===== config.mk =====
export PLATFORM = ihp-sg13g2
export DESIGN_NAME = dot_mac_scheduler
export DESIGN_NICKNAME = d
export VERILOG_FILES = /design/src/rtl/dot_mac_pkg.sv /design/src/rtl/dot_mac_arbiter.sv /design/src/rtl/dot_mac_scheduler.sv
export SDC_FILE = /design/constraint.sdc
export NUM_CORES = 1
export LEC_CHECK = 0
export ABC_AREA = 1
export BUFFER_PORTS_ARGS = -buffer_cell sg13g2_buf_2
export CORE_MARGIN = 24
export CORE_UTILIZATION = 60
export CTS_CLUSTER_SIZE = 4
export DETAILED_ROUTE_END_ITERATION = 7
export PLACE_DENSITY = 0.83
export SETUP_SLACK_MARGIN = 0.02
export SLEW_MARGIN = 20
export SYNTH_ARGS = -nofsm -noshare
export SYNTH_HDL_FRONTEND = slang
export SYNTH_SLANG_ARGS = --single-unit
export TNS_END_PERCENT = 10

===== constraint.sdc =====
create_clock -name clk -period 3.9 [get_ports clk]
set_clock_uncertainty 0.15 [all_clocks]
set_input_delay 0.78 -clock clk [delete_from_list [all_inputs] [get_ports clk]]
set_output_delay 0.78 -clock clk [all_outputs]
set_load 0.01 [all_outputs]

===== src/rtl/dot_mac_pkg.sv =====
// dot_mac_pkg
// Shared definitions for the dot-product MAC scheduler:
//   - state_t   : scheduler FSM state encoding
//   - NIBBLES   : number of nibble lanes per 32-bit word
//   - X_LSB / Y_LSB / NIB_W : where the x and y nibbles live inside a word
//   - nibble_product : zero-extended 4x4 product of lane k of a word
package dot_mac_pkg;

    typedef enum logic [3:0] {
        S_IDLE,
        S_LOAD,
        S_MUL0,
        S_MUL1,
        S_MUL2,
        S_MUL3,
        S_ACC,
        S_FIN,
        S_RESP
    } state_t;

    localparam int NIBBLES = 4;
    localparam int NIB_W   = 4;
    localparam int X_LSB   = 0;
    localparam int Y_LSB   = 16;

    // x operands occupy the low half-word, y operands the high half-word,
    // lane k of each sitting at the same nibble offset.
    function automatic logic [7:0] nibble_product(input logic [31:0] word, input int k);
        logic [3:0] x;
        logic [3:0] y;
        x = word[X_LSB + k*NIB_W +: NIB_W];
        y = word[Y_LSB + k*NIB_W +: NIB_W];
        return {4'b0000, x} * {4'b0000, y};
    endfunction

endpackage


===== src/rtl/dot_mac_arbiter.sv =====
// dot_mac_arbiter
// Picks one requester out of a valid vector.
// Build option: define DOT_MAC_ROUND_ROBIN_EN for round-robin arbitration
// (search starts at an internal pointer that moves past each finished job);
// otherwise fixed priority, lowest index wins, and no pointer exists.
// Ports:
//   clk, rst      : clock, asynchronous active-low reset
//   i_req_valid   : NREQ request lines
//   i_advance     : a job has completed this cycle
//   i_done_id     : requester that owned the completed job
//   o_gnt         : index of the selected requester
//   o_any         : at least one request present
module dot_mac_arbiter #(
    parameter int NREQ = 2,
    parameter int IDW  = $clog2(NREQ)
) (
    input  logic            clk,
    input  logic            rst,
    input  logic [NREQ-1:0] i_req_valid,
    input  logic            i_advance,
    input  logic [IDW-1:0]  i_done_id,
    output logic [IDW-1:0]  o_gnt,
    output logic            o_any
);

    assign o_any = |i_req_valid;

`ifdef DOT_MAC_ROUND_ROBIN_EN
    logic [IDW-1:0] r_ptr;

    // The pointer lands on the requester just after the one that finished,
    // so it becomes the highest-priority candidate for the next job.
    always_ff @(posedge clk or negedge rst) begin
        if (!rst) begin
            r_ptr <= '0;
        end else if (i_advance) begin
            r_ptr <= IDW'((int'(i_done_id) + 1) % NREQ);
        end
    end

    always_comb begin
        logic w_found;
        o_gnt   = '0;
        w_found = 1'b0;
        for (int i = 0; i < NREQ; i++) begin
            int idx;
            idx = (int'(r_ptr) + i) % NREQ;
            if (!w_found && i_req_valid[idx]) begin
                o_gnt   = IDW'(idx);
                w_found = 1'b1;
            end
        end
    end
`else
    logic w_unused;
    assign w_unused = ^{clk, rst, i_advance, i_done_id};

    // Scanning downward lets the lowest valid index overwrite the rest.
    always_comb begin
        o_gnt = '0;
        for (int i = NREQ - 1; i >= 0; i--) begin
            if (i_req_valid[i]) begin
                o_gnt = IDW'(i);
            end
        end
    end
`endif

endmodule


===== src/rtl/dot_mac_scheduler.sv =====
// dot_mac_scheduler
// Shares one 4x4 multiply / 8-bit accumulate datapath among NREQ requesters.
// A granted requester streams LEN words; each word yields four nibble
// products accumulated into S0..S3, and the job returns
// W = (S0-S1)+(S2-S3) mod 256 tagged with the requester id.
// Build option: DOT_MAC_ROUND_ROBIN_EN (round-robin arbitration, handled
// inside dot_mac_arbiter); default is fixed priority.
// Ports:
//   clk, rst   : clock, asynchronous active-low reset
//   req_valid  : per-requester word valid
//   req_data   : per-requester 32-bit words, requester i at [32*i +: 32]
//   req_ready  : per-requester word accept (only the granted one, in LOAD)
//   res_valid / res_ready : result handshake
//   res_data   : W mod 256
//   res_id     : requester that owned the job
//   busy       : high whenever not idle
module dot_mac_scheduler
    import dot_mac_pkg::*;
#(
    parameter int NREQ = 2,
    parameter int LEN  = 4,
    parameter int IDW  = $clog2(NREQ)
) (
    input  logic               clk,
    input  logic               rst,
    input  logic [NREQ-1:0]    req_valid,
    input  logic [NREQ*32-1:0] req_data,
    output logic [NREQ-1:0]    req_ready,
    output logic               res_valid,
    input  logic               res_ready,
    output logic [7:0]         res_data,
    output logic [IDW-1:0]     res_id,
    output logic               busy
);

    localparam int CW = (LEN > 1) ? $clog2(LEN) : 1;

    state_t          r_state;
    state_t          w_next;
    logic [IDW-1:0]  r_gnt;
    logic [IDW-1:0]  w_arbGnt;
    logic            w_arbAny;
    logic [31:0]     r_word;
    logic [31:0]     w_selWord;
    logic            w_gntValid;
    logic            w_lastWord;
    logic            w_resAccept;
    logic [7:0]      r_m [NIBBLES];
    logic [7:0]      r_s [NIBBLES];
    logic [7:0]      r_w;
    logic [CW-1:0]   r_cnt;

    assign w_selWord   = req_data[int'(r_gnt)*32 +: 32];
    assign w_gntValid  = req_valid[r_gnt];
    assign w_lastWord  = (r_cnt == CW'(LEN - 1));
    assign w_resAccept = (r_state == S_RESP) && res_ready;

    dot_mac_arbiter #(
        .NREQ (NREQ),
        .IDW  (IDW)
    ) u_arbiter (
        .clk         (clk),
        .rst         (rst),
        .i_req_valid (req_valid),
        .i_advance   (w_resAccept),
        .i_done_id   (r_gnt),
        .o_gnt       (w_arbGnt),
        .o_any       (w_arbAny)
    );

    always_ff @(posedge clk or negedge rst) begin
        if (!rst) begin
            r_state <= S_IDLE;
        end else begin
            r_state <= w_next;
        end
    end

    always_comb begin
        w_next = r_state;
        case (r_state)
            S_IDLE:  if (w_arbAny)   w_next = S_LOAD;
            S_LOAD:  if (w_gntValid) w_next = S_MUL0;
            S_MUL0:  w_next = S_MUL1;
            S_MUL1:  w_next = S_MUL2;
            S_MUL2:  w_next = S_MUL3;
            S_MUL3:  w_next = S_ACC;
            S_ACC:   w_next = w_lastWord ? S_FIN : S_LOAD;
            S_FIN:   w_next = S_RESP;
            S_RESP:  if (res_ready)  w_next = S_IDLE;
            default: w_next = S_IDLE;
        endcase
    end

    always_comb begin
        req_ready = '0;
        for (int i = 0; i < NREQ; i++) begin
            req_ready[i] = (r_state == S_LOAD) && (r_gnt == IDW'(i));
        end
        res_valid = (r_state == S_RESP);
        busy      = (r_state != S_IDLE);
    end

    assign res_data = r_w;
    assign res_id   = r_gnt;

    // Grant is captured once in IDLE and held until the result is taken, so
    // res_id stays stable through RESP and other requesters are locked out.
    always_ff @(posedge clk or negedge rst) begin
        if (!rst) begin
            r_gnt  <= '0;
            r_word <= '0;
            r_w    <= '0;
            r_cnt  <= '0;
            for (int k = 0; k < NIBBLES; k++) begin
                r_m[k] <= '0;
                r_s[k] <= '0;
            end
        end else begin
            case (r_state)
                S_IDLE: begin
                    if (w_arbAny) begin
                        r_gnt <= w_arbGnt;
                    end
                end
                S_LOAD: begin
                    if (w_gntValid) begin
                        r_word <= w_selWord;
                    end
                end
                S_MUL0: r_m[0] <= nibble_product(r_word, 0);
                S_MUL1: r_m[1] <= nibble_product(r_word, 1);
                S_MUL2: r_m[2] <= nibble_product(r_word, 2);
                S_MUL3: r_m[3] <= nibble_product(r_word, 3);
                S_ACC: begin
                    for (int k = 0; k < NIBBLES; k++) begin
                        r_s[k] <= r_s[k] + r_m[k];
                    end
                    if (!w_lastWord) begin
                        r_cnt <= r_cnt + CW'(1);
                    end
                end
                S_FIN: begin
                    r_w <= (r_s[0] - r_s[1]) + (r_s[2] - r_s[3]);
                end
                S_RESP: begin
                    // Clearing on acceptance leaves the next job starting
                    // from zero sums; r_w is kept so res_data only changes
                    // when a new result is produced.
                    if (res_ready) begin
                        r_cnt <= '0;
                        for (int k = 0; k < NIBBLES; k++) begin
                            r_m[k] <= '0;
                            r_s[k] <= '0;
                        end
                    end
                end
                default: ;
            endcase
        end
    end

endmodule


# Yosys cells after proc, flatten, opt, wreduce, memory -nomap -nowiden
# Cells that the tools add are included.
[totals]
inputBits = 69
register_bits = 111
out_inout_bits = 13
word_cells = 78
[classes]
order_cmp = 1
n_eq_ne = 13
shift = 1
bitwise = 1
mux = 18
reduce_logical = 19
multipliers = 4
add_sub_neg = 8
[op_table]
columns = ["cell", "count"]
rows = [
  ["case mux 32 bit (2 select lines)", 1],
  ["case mux 8 bit (2 select lines)", 4],
  ["variable part select 64 x 7 -> 32 bit", 1],
  ["adder 8 bit", 5],
  ["case mux 4 bit (9 select lines)", 1],
  ["multiplier 4 x 4 -> 8 bit", 4],
  ["two-way mux 32 bit", 1],
  ["equality test 4 x 3 -> 1 bit (second input constant)", 4],
  ["subtractor 8 bit", 2],
  ["AND reduction 2 bit", 7],
  ["two-way mux 4 bit", 3],
  ["nonzero test 2 bit", 5],
  ["equality test 4 x 2 -> 1 bit (second input constant)", 2],
  ["AND reduction 3 bit", 2],
  ["equality test 4 x 1 -> 1 bit (second input constant)", 1],
  ["equality test 4 bit (second input constant)", 1],
  ["logical NOT 4 bit", 1],
  ["two-way mux 1 bit", 4],
  ["two-way mux 2 bit", 2],
  ["!= test 2 x 1 -> 1 bit (second input constant)", 2],
  ["!= test 2 bit (second input constant)", 2],
  ["case mux 2 bit (2 select lines)", 1],
  ["nonzero test 4 bit", 1],
  ["two-way mux 3 bit", 1],
  ["6 further kinds", 7],
]

# Depth between registers and ports, before layout
# Gate-level depths: netlist of the first run.
[depth]
depth_word = 4
mapped_depth = 22
depth_no_buf = 22

# Hierarchy
# From an unflattened synthesis of the first run, not the netlist that was laid out.
[unflattened]
hier_cells = 1040
hier_area_um2 = 13867.2
[by_module_without_submodules]
columns = ["mod", "area_each_um2", "instances", "cells_each"]
rows = [
  ["dot_mac_scheduler", 13827.2, 1, 1036],
  ["dot_mac_arbiter", 39.9, 1, 4],
]

# Worst setup path before layout of the first run
# No wires, ideal clock.
[synth_path]
path_kind = "register to register"
start = "register r_word[31]"
end = "register r_m[7] in the netlist's numbering"
period_less_slack_ns = 1.681
path_buffers = 0
arrival_time_ns = 1.401
path_slack_ns = 2.219
setup_time_ns = 0.130
path_stages_with_launch = 16
path_cell_list = "dfrbpq_1 -> nand2_2 -> xnor2_1 -> xnor2_1 -> xnor2_1 -> xnor2_1 -> xnor2_1 -> nor2_2 -> nor2_2 -> o21ai_1 -> nand2_2 -> nand2_2 -> nand2_2 -> nand3_1 -> nand2_1 -> o21ai_1"
[synth_between]
elab_chain_len = 2
[synth_lines]
columns = ["item", "line", "rtl"]
rows = [
  ["start: declaration", "dot_mac_scheduler.sv:43", "logic [31:0] r_word;"],
  ["start signal: assignment", "dot_mac_scheduler.sv:128", "r_word <= w_selWord;"],
  ["multiplier 4 x 4 -> 8 bit", "dot_mac_pkg.sv:33", "return {4'b0000, x} * {4'b0000, y};"],
  ["case mux 8 bit (2 select lines)", "dot_mac_scheduler.sv:120", "case (r_state)"],
  ["end: declaration", "dot_mac_scheduler.sv:48", "logic [7:0] r_m [NIBBLES];"],
]
# Every way passes these cells.
# A chain may end at the register's enable or synchronous reset.

# Worst setup path after layout of the first run
[layout_path]
start = "register r_state[0]"
end = "output res_valid"
[layout_between]
elab_chain_len = 1
[layout_lines]
columns = ["item", "line", "rtl"]
rows = [
  ["start: declaration", "dot_mac_scheduler.sv:38", "state_t r_state;"],
  ["start signal: assignment", "dot_mac_scheduler.sv:75", "r_state <= w_next;"],
  ["equality test 4 bit", "dot_mac_scheduler.sv:100", "res_valid = (r_state == S_RESP);"],
  ["end: declaration", "dot_mac_scheduler.sv:29", "output logic res_valid,"],
]
# Every way passes these cells.

==> flow_summary_export.csv, run 1 <==
group,metric,value,unit
route,drc,0,
sta,setup_tns,0,ns
route,detail-route-antenna-nets,0,
yosys,synth.avg_cell_area,13.3,sq um
yosys,synth.area.mux_share,0.00262,
yosys,synth.top_cells.by_count,"o21ai_1 (144), nand2_1 (141), dfrbpq_1 (111), inv_1 (108), nor2_1 (98)",
floorplanning,start_util,0.620,
sta,final.period_utilization,0.538,
yosys,synth.distinct_cells,28,
grt,metal4_usage,0.00323,
cts,postCtsSetupBuffers,0,
critical_path,cp_max_fo,7,
cts,htree_levels,4,
grt,grtUsagemetal2,0.196,
cts,ctsResizeCount,0,
run_status,outcome,"complete, but fails checks",
floorplanning,io_pins,82,
placed_design,io_buffers,81,
critical_path,critical_path_required,2.97,ns
yosys,synth_nets,1111,
critical_path,critPathCaptureType,"output port",
grt,antenna_found_initial,0,
placed_design,dp_hpwl,19700,microns
cts,clockBufferDepth,2,
floorplanning,rows,39,
critical_path,cp-start-kind,"flip-flop",
yosys,synth-seq-area-share,0.392,
sta,clock.fmax,0.477,GHz
sta,tightestPinTransition,0.664,ns
finish,post_route_cells_drive_above_1_share,0.128,
finish,fillers,1115,
yosys,synth_most_common_cell,"o21ai_1",
yosys,synth-simple-area-share,0.254,
cts,path_clk_slew,0.03,ns
floorplanning,coreArea,22400,sq um
sta,hold_viol_final,0,
cts,cts_tree,"done",
yosys,netlist_area,13900,sq um
critical_path,path_class,"flip-flop to output port",
floorplanning,tapCellCount,0,
cts,hold_buffers,0,
sta,max-slew-margin-rel,0.735,
yosys,synth_xor_area_frac,0.122,
yosys,synth_area_leaders,"dfrbpq_1 (39%), o21ai_1 (9.4%), nand2_1 (7.4%), xnor2_1 (6.4%), xor2_1 (5.9%)",
yosys,yosys_warnings,1,
floorplanning,dieHeight,200,microns
floorplanning,die-area,40000,sq um
route,drtIter0Drc,276,
sta,setup_violations,0,
yosys,synth_ff_type,"dfrbpq_1",
finish,fin_nets,1230,
yosys,syn_inst,1042,
grt,grt_pass1_wl,39900,microns
finish,postLayoutCoreUtil,0.691,
finish,n_antenna_cell,0,
yosys,synth_compound_area_frac,0.164,
route,drt_wl_total,24300,microns
grt,grt_use_metal3,0.142,
grt,grt_pass1_vias,6778,
yosys,synth_largest_area_cell,"dfrbpq_1",
floorplanning,chipWidth,200,microns
placed_design,place.gp.congestion,0.575,
hold_path,hp-class,"flip-flop to flip-flop",
yosys,synth_comb_area_leader,"simple AND/OR/NAND/NOR gates",
route,wl_per_cell,21.0,microns
yosys,ys_seq_elements,111,
run_status,violations,"max-fanout violations",
cts,clock_sinks,111,
grt,grt.overflow.total,0,
grt,busiest_layer,"Metal2",
sta,drv_fanout,1,
finish,syn_to_final_growth,11.4,%
grt,grt_max_degree,17,
grt,grt_use_total,0.0838,
cts,cts_buffers,17,
route,drt_first_pass_iters,5,
cts,insertion_delay,0.30,ns
cts,root_buffer,"buf_8",
run,cap_viol_max_count,0,
sta,maxSlewViolCount,0,
route,routed_via_density,5.82,
route,vias,6746,
sta,rsz0062_at_grt,"false",
critical_path,worstPathArrival,1.17,ns
yosys,yosysTopAreaCellShare,0.392,
sta,fin_crit,2.10,ns
==> cells in the final DEF, fill, tap and decap left out, types with 43 or more instances in the layout <==
cell | synthesis | final
buf_1 | 24 | 49
o21ai_1 | 144 | 144
xor2_1 | 56 | 56
nand3_1 | 43 | 43
xnor2_1 | 61 | 61
dfrbpq_1 | 111 | 111
nand2b_1 | 66 | 66
nand2_1 | 141 | 141
nor2_1 | 98 | 98
a21oi_1 | 88 | 88
buf_2 | 2 | 81
inv_1 | 108 | 109
==> stage by stage <==
step | instances | instance area [sq um] | worst slack [ns] | hold slack (ns)
finish | 1160 | 15400 | 1.80 | 0.157
global route | 1160 | 15400 | 1.69 | 0.170
CTS | 1160 | 15400 | 1.78 | 0.156
detailed placement | 1142 | 14700 | 1.78 | 0.145
global placement | 1142 | 14700 | 1.84 | 0.134
floorplan | 1042 | 13900 | 2.22 | 0.121
==> worst max-delay path: stages (launching register included) <==
cell	delay, ns
dfrbpq_1	0.22
nor2_1	0.11
inv_1	0.08
nor3_2	0.28
buf_2	0.18
==> layer usage <==
metal   up-vias  routed length, microns
Metal5        -                      13
Metal3      132                   11200
Metal2     2924                   12400
Metal4        4                     762
Metal1     3686                       -
==> flip-flops by register name (all words and copies together) (netlist names) <==
signal	flops
r_state	4
r_word	32
r_cnt	2
r_m	32
res_data	8
r_s	32
res_id	1
==> final cells by class <==
class / instances / area (sq um) / share of cell area
multi-input combinational: 789 / 7540 / 0.488
sequential: 111 / 5440 / 0.352
clock buffer: 17 / 749 / 0.0485
inverter: 112 / 617 / 0.0399
clock inverter: 1 / 5.44 / 0.000352
timing repair buffer: 130 / 1090 / 0.0706
==> final timing paths <==
kind,slack (ns),startpoint,endpoint,depth (start not counted)
min in group asynchronous,0.56,rst,r_s[15],1
max in group asynchronous,2.26,rst,r_s[18],4
worst max register to register,1.97,r_s[1],res_data[7],18
worst max-delay path,1.80,r_state[0],res_valid,4
worst min-delay path,0.16,res_data[1],res_data[1],2
worst min register to register,0.16,res_data[1],res_data[1],2
==> kinds of logic (layout without fill, tap and decap cells) <==
| logic type | count (synthesis) | count (layout) |
|---|---|---|
| flip-flops | 111 | 111 |
| AND/OR/NAND/NOR | 423 | 423 |
| XOR/XNOR | 117 | 117 |
| buffers and inverters | 142 | 260 |
| AO/OA/AOI/OAI | 247 | 247 |
| multiplexers | 2 | 2 |
Power of run 1 is left out: the tool's default activity adds up to more than one toggle a clock period on the data nets, which glitch-free logic cannot reach.
==> run 2, diff against run 1 <==
clock period = 2 ns   (was 3.9 ns; I/O delays follow)
==> run 2 against run 1 <==
Net effect: the run still ends with max-fanout violations unresolved; hold slack worse by 0.042 ns; register-to-register slack worse by 1.9 ns; die area stayed put; non-clock buffer count is 26 higher; wire length is 2.4% higher; final cell count is 2.2% higher; via count is 1.9% higher; setup slack worse by 1.7 ns; count of clock-buffer cells in the layout stayed put; largest cell class unchanged; highest routed layer is now Metal4.
==> flow_summary_export.csv, run 2 (synthesis gave the netlist of run 1 again) <==
group,metric,value,unit
run_status,outcome,"complete, but fails checks",
run_status,violations,"max-fanout violations",
finish,fin_nets,1256,
cts,path_clk_slew,0.03,ns
placed_design,place.gp.congestion,0.579,
route,routed_via_density,5.79,
sta,tightestPinTransition,0.292,ns
finish,top_regs,"r_m: 32 flops, r_s: 32 flops, r_word: 32 flops",
grt,grt.overflow.total,0,
placed_design,io_buffers,81,
run,cap_viol_max_count,0,
finish,final_cells,1186,
cts,hold_buffers,0,
grt,grt_use_total,0.0847,
sta,final.period_utilization,0.948,
grt,grt_pass1_vias,6877,
sta,setup_violations,0,
critical_path,path_class,"flip-flop to flip-flop",
finish,multi_input_area,7560,sq um
cts,insertion_delay,0.30,ns
finish,n_antenna_cell,0,
hold_path,hp-class,"input port to flip-flop",
route,drc,0,
floorplanning,chipWidth,200,microns
cts,cts_tree,"done",
finish,seqCellArea,5460,sq um
critical_path,critPathCaptureType,"flip-flop",
floorplanning,io_pins,82,
placed_design,dpl.cell_count,1156,
critical_path,worstPathArrival,1.91,ns
grt,antenna_found_initial,0,
placed_design,dp_hpwl,20100,microns
sta,worst_slack,0.103,ns
finish,final_common_cell,"o21ai_1",
cts,clockBufferDepth,2,
critical_path,cp_max_fo,5,
cts,clock_sinks,111,
floorplanning,coreArea,22400,sq um
finish,post_route_cells_drive_above_1_share,0.146,
floorplanning,start_util,0.620,
floorplanning,tapCellCount,0,
finish,mostFrequentLayoutCells,"o21ai_1 (144), nand2_1 (140), inv_1 (109), nor2_1 (98), dfrbpq_1 (97)",
grt,grt_max_degree,17,
sta,rsz0062_at_grt,"true",
route,drt_wl_total,24900,microns
grt,grt_pass1_wl,40300,microns
sta,hold_viol_final,0,
finish,fillers,1089,
cts,root_buffer,"buf_8",
sta,setup_tns,0,ns
route,vias,6871,
sta,maxSlewViolCount,0,
route,wl_per_cell,21.0,microns
critical_path,cp-start-kind,"flip-flop",
floorplanning,rows,39,
route,detail-route-antenna-nets,0,
floorplanning,dieHeight,200,microns
sta,drv_fanout,1,
placed_design,dp_slack,0.148,ns
sta,fin_crit,1.90,ns
cts,cts_buffers,17,
floorplanning,die-area,40000,sq um
sta,max-slew-margin-rel,0.884,
cts,htree_levels,4,
route,drtIter0Drc,283,
sta,clock.fmax,0.527,GHz
critical_path,critical_path_required,2.01,ns
finish,syn_to_final_growth,13.2,%
route,drt_first_pass_iters,4,
finish,postLayoutCoreUtil,0.702,
-- run 2: layout make-up --
type / count / share of cell area
Timing Repair Buffer: 156 / 0.0832
Clock buffer: 17 / 0.0477
Clock inverter: 1 / 0.000347
Multi-Input combinational cell: 789 / 0.482
Inverter: 112 / 0.0393
Sequential cell: 111 / 0.348
-- run 2: worst paths after layout --
check | slack (ns) | to | from | cells past startpoint
max | 0.10 | r_m[7] | r_word[31] | 15
max in group asynchronous | 1.02 | r_m[0] | rst | 3
min reg2reg | 0.15 | r_cnt[1] | r_cnt[1] | 2
min in group asynchronous | 0.32 | r_word[0] | rst | 2
min | 0.11 | res_id | req_valid[0] | 2
max reg2reg | 0.10 | r_m[7] | r_word[31] | 15
-- run 2: routing by layer --
layer	wire [microns]	track usage	vias to the layer above
Metal3	11400	0.140	136
Metal2	12800	0.206	2997
Metal1	-	-	3738
Metal4	756	0.000112	0
Metal5	0	0	-
-- run 2: through the flow --
step           area [sq um]  hold slack, ns
5_1_grt               15700           0.101
4_1_cts               15600          0.0976
2_1_floorplan         13900           0.121
3_3_place_gp          14800           0.134
6_report              15700           0.114
3_5_place_dp          14800           0.141
-- run 2: critical path, stage by stage, from the launching register on --
cell	delay (ns)
dfrbpq_2	0.22
nand2_2	0.07
xnor2_1	0.13
xnor2_1	0.17
xnor2_1	0.16
xnor2_1	0.15
xnor2_1	0.12
nor2_2	0.08
nor2_2	0.05
o21ai_1	0.16
nand2_2	0.08
nand2_2	0.05
nand2_2	0.04
nand3_1	0.04
nand2_1	0.05
o21ai_1	0.04
-- run 2: what timing repair did --
item / CTS / global route
resized for setup: 0 / 18
endpoints found under the setup margin: 0 / 17
setup buffers: 0 / 12
Power of run 2 is left out for the same reason.
==> run 3, diff against run 2 <==
ABC_AREA = not set   (was 1)
CORE_ASPECT_RATIO = 0.6   (was not set)
PLACE_DENSITY = 0.82   (was 0.83)
==> run 3 against run 2 <==
Net effect: the flow still finishes with violations (max-fanout violations); critical path type unchanged; area after synthesis up 15%; critical endpoint is now r_s[22]; hold slack better by 0.0034 ns; largest cell class unchanged; final cell count up 14%; wire length up 32%.
==> flow_summary_export.csv, run 3 <==
group,metric,value,unit
run_status,outcome,"complete, but fails checks",
run_status,violations,"max-fanout violations",
yosys,synth_largest_area_cell,"dfrbpq_1",
sta,hold_viol_final,0,
sta,maxSlewViolCount,0,
cts,cts_buffers,17,
yosys,syn_inst,1211,
finish,multi_input_area,9400,sq um
sta,fin_crit,1.96,ns
grt,grt_use_metal3,0.159,
power_and_ir_drop,power_leakage,0.577,uW
finish,fillers,1273,
finish,seqCellArea,5460,sq um
route,drtIter0Drc,720,
floorplanning,tapCellCount,0,
route,routed_via_density,6.44,
critical_path,reg2reg_depth,9,
critical_path,cpMaxStageDelayCell,"a221oi_1",
critical_path,critical_path.cell_chain,"a21o_1, a221oi_1, o21ai_1, a221oi_1, o21ai_1, a21oi_2, xnor2_1, a21oi_1, o21ai_1",
floorplanning,start_util,0.627,
sta,setup_violations,0,
sta,final.period_utilization,0.978,
placed_design,io_buffers,81,
grt,antenna_found_initial,0,
power_and_ir_drop,p_sw_frac,0.391,
yosys,synth_area_leaders,"dfrbpq_1 (34%), o21ai_1 (9.9%), xnor2_1 (7.8%), nand2_1 (6.9%), a21oi_1 (6.6%)",
finish,n_antenna_cell,0,
critical_path,critical_path_required,2.02,ns
cts,clock_sinks,111,
yosys,yosys_warnings,1,
route,drt_first_pass_iters,5,
sta,drv_fanout,1,
cts,clockBufferDepth,2,
floorplanning,coreArea,25400,sq um
critical_path,critPathTopFamily,"compound AO/OA/AOI/OAI gates",
power_and_ir_drop,p_sw,5610,uW
yosys,synth-seq-area-share,0.342,
power_and_ir_drop,p_seq_frac,0.359,
power_and_ir_drop,ir_drop,0.0386,V
power_and_ir_drop,clkPwrFrac,0.128,
grt,busiest_layer,"Metal2",
power_and_ir_drop,power_frac_comb,0.512,
yosys,yosysTopAreaCellShare,0.342,
finish,syn_to_final_growth,11.5,%
power_and_ir_drop,report.power.total,14300,uW
sta,clock.fmax,0.511,GHz
cts,path_clk_slew,0.03,ns
route,detail-route-antenna-nets,0,
finish,postLayoutCoreUtil,0.699,
grt,grt_pass1_wl,53500,microns
floorplanning,dieHeight,174,microns
grt,grtUsagemetal2,0.235,
cts,cts_tree,"done",
finish,mostFrequentLayoutCells,"o21ai_1 (173), nand2_1 (150), buf_1 (133), a21oi_1 (109), dfrbpq_1 (101)",
floorplanning,chipWidth,258,microns
route,vias,8704,
grt,grt.overflow.total,0,
route,drt_wl_total,33000,microns
power_and_ir_drop,pwr_density_cell,809,nW/um^2
yosys,synth_most_common_cell,"o21ai_1",
finish,fin_nets,1421,
power_and_ir_drop,power.internal,8740,uW
critical_path,critPathCaptureType,"flip-flop",
sta,max-slew-margin-rel,0.806,
placed_design,place.gp.congestion,0.486,
critical_path,crit_path_frequent_cell,"o21ai_1",
floorplanning,rows,32,
critical_path,critPathBufInv,0,
critical_path,worstPathArrival,1.97,ns
finish,top_regs,"r_m: 32 flops, r_s: 32 flops, r_word: 32 flops",
sta,hold_slack,0.118,ns
grt,grt_max_degree,17,
finish,post_route_cells_drive_above_1_share,0.106,
floorplanning,die-area,45000,sq um
route,drc,0,
hold_path,hp-class,"input port to flip-flop",
yosys,ys_seq_elements,111,
sta,rsz0062_at_grt,"true",
floorplanning,io_pins,82,
placed_design,dp_hpwl,25900,microns
critical_path,cp.depth,9,
run,cap_viol_max_count,0,
yosys,netlist_area,15900,sq um
cts,hold_buffers,0,
critical_path,crit_path_max_incr_delay,0.28,ns
hold_path,holdPathStages,2,
finish,final_common_cell,"o21ai_1",
yosys,synth.avg_cell_area,13.1,sq um
cts,insertion_delay,0.30,ns
critical_path,cp-start-kind,"flip-flop",
yosys,synth.distinct_cells,35,
sta,tightestPinTransition,0.487,ns
yosys,synth.top_cells.by_count,"o21ai_1 (173), nand2_1 (152), a21oi_1 (116), dfrbpq_1 (111), buf_1 (88)",
grt,grt_use_total,0.0968,
critical_path,cp_max_fo,6,
grt,metal4_usage,0.000955,
yosys,synth_nets,1280,
route,wl_per_cell,24.4,microns
cts,root_buffer,"buf_8",
critical_path,path_class,"flip-flop to flip-flop",
grt,grt_pass1_vias,8625,
cts,htree_levels,4,
yosys,synth_ff_type,"dfrbpq_1",
-- run 3: changes by cell type in the layout (fill, tap and decap cells not counted), moves of 17 or more --
| cell | previous run | this run |
|---|---|---|
| inv_1 | 109 | 44 |
| nor2_1 | 98 | 73 |
| a21o_1 | 5 | 24 |
| xor2_1 | 56 | 20 |
| nand2_2 | 33 | 3 |
| xnor2_1 | 61 | 85 |
| nand3_1 | 43 | 72 |
| buf_1 | 69 | 133 |
| a21oi_1 | 86 | 109 |
| o21ai_1 | 144 | 173 |
| nand2b_1 | 66 | 30 |
| a221oi_1 | 0 | 17 |
| and2_1 | 2 | 48 |
| mux2_1 | 2 | 21 |
-- run 3: power groups by stage --
stage	sequential, uW	combinational [uW]	clock, uW
final	5160	7350	1840
after floorplan	4630	6010	0
after detailed placement	5150	6890	0
after CTS	5130	7030	1870
after global routing	5270	8130	1950
after global placement	5110	6670	0
-- run 3: final cells by class --
| cell class | count | area share |
|---|---|---|
| Multi-Input combinational cell | 949 | 0.530 |
| Sequential cell | 111 | 0.308 |
| Timing Repair Buffer | 229 | 0.106 |
| Inverter | 44 | 0.0136 |
| Clock inverter | 1 | 0.000307 |
| Clock buffer | 17 | 0.0423 |
-- run 3: final timing paths --
check	startpoint	end	slack [ns]
max	r_m[16]	r_s[22]	0.04
min	req_valid[0]	res_id	0.12
max reg2reg	r_m[16]	r_s[22]	0.04
min reg2reg	res_data[0]	res_data[0]	0.13
max in group asynchronous	rst	r_word[12]	0.97
min in group asynchronous	rst	r_s[4]	0.22
-- run 3: routing by layer --
metal   vias to the layer above  wire [microns]
Metal1                     4483               -
Metal2                     3955           16900
Metal3                      253           14800
Metal4                       13            1180
Metal5                        -             138
-- run 3: cell families after synthesis --
logic type / synth area share
muxes: 0.0252
and+or+nand+nor: 0.253
xor gates and xnor gates: 0.0958
DFF: 0.342
AOI/OAI and AO/OA: 0.212
buffers and inverters: 0.0716
-- run 3: metrics by stage --
step | setup TNS, ns | worst slack, ns | std cells | cell area [sq um]
2_1_floorplan | 0 | 0.118 | 1211 | 15900
3_3_place_gp | 0 | 0.0503 | 1307 | 16700
3_5_place_dp | -0.202 | -0.0849 | 1307 | 16700
4_1_cts | 0 | 0.0183 | 1330 | 17500
5_1_grt | -0.301 | -0.0776 | 1351 | 17700
6_report | 0 | 0.0447 | 1351 | 17700
-- run 3: what timing repair did --
action	CTS	global route
endpoints found under the hold margin	0	0
gates cloned	0	0
setup buffers	5	21
setup endpoints to repair	3	17
pin swaps	5	29
resized for setup	3	19
No activity file was read; power rests on OpenSTA's default activity.
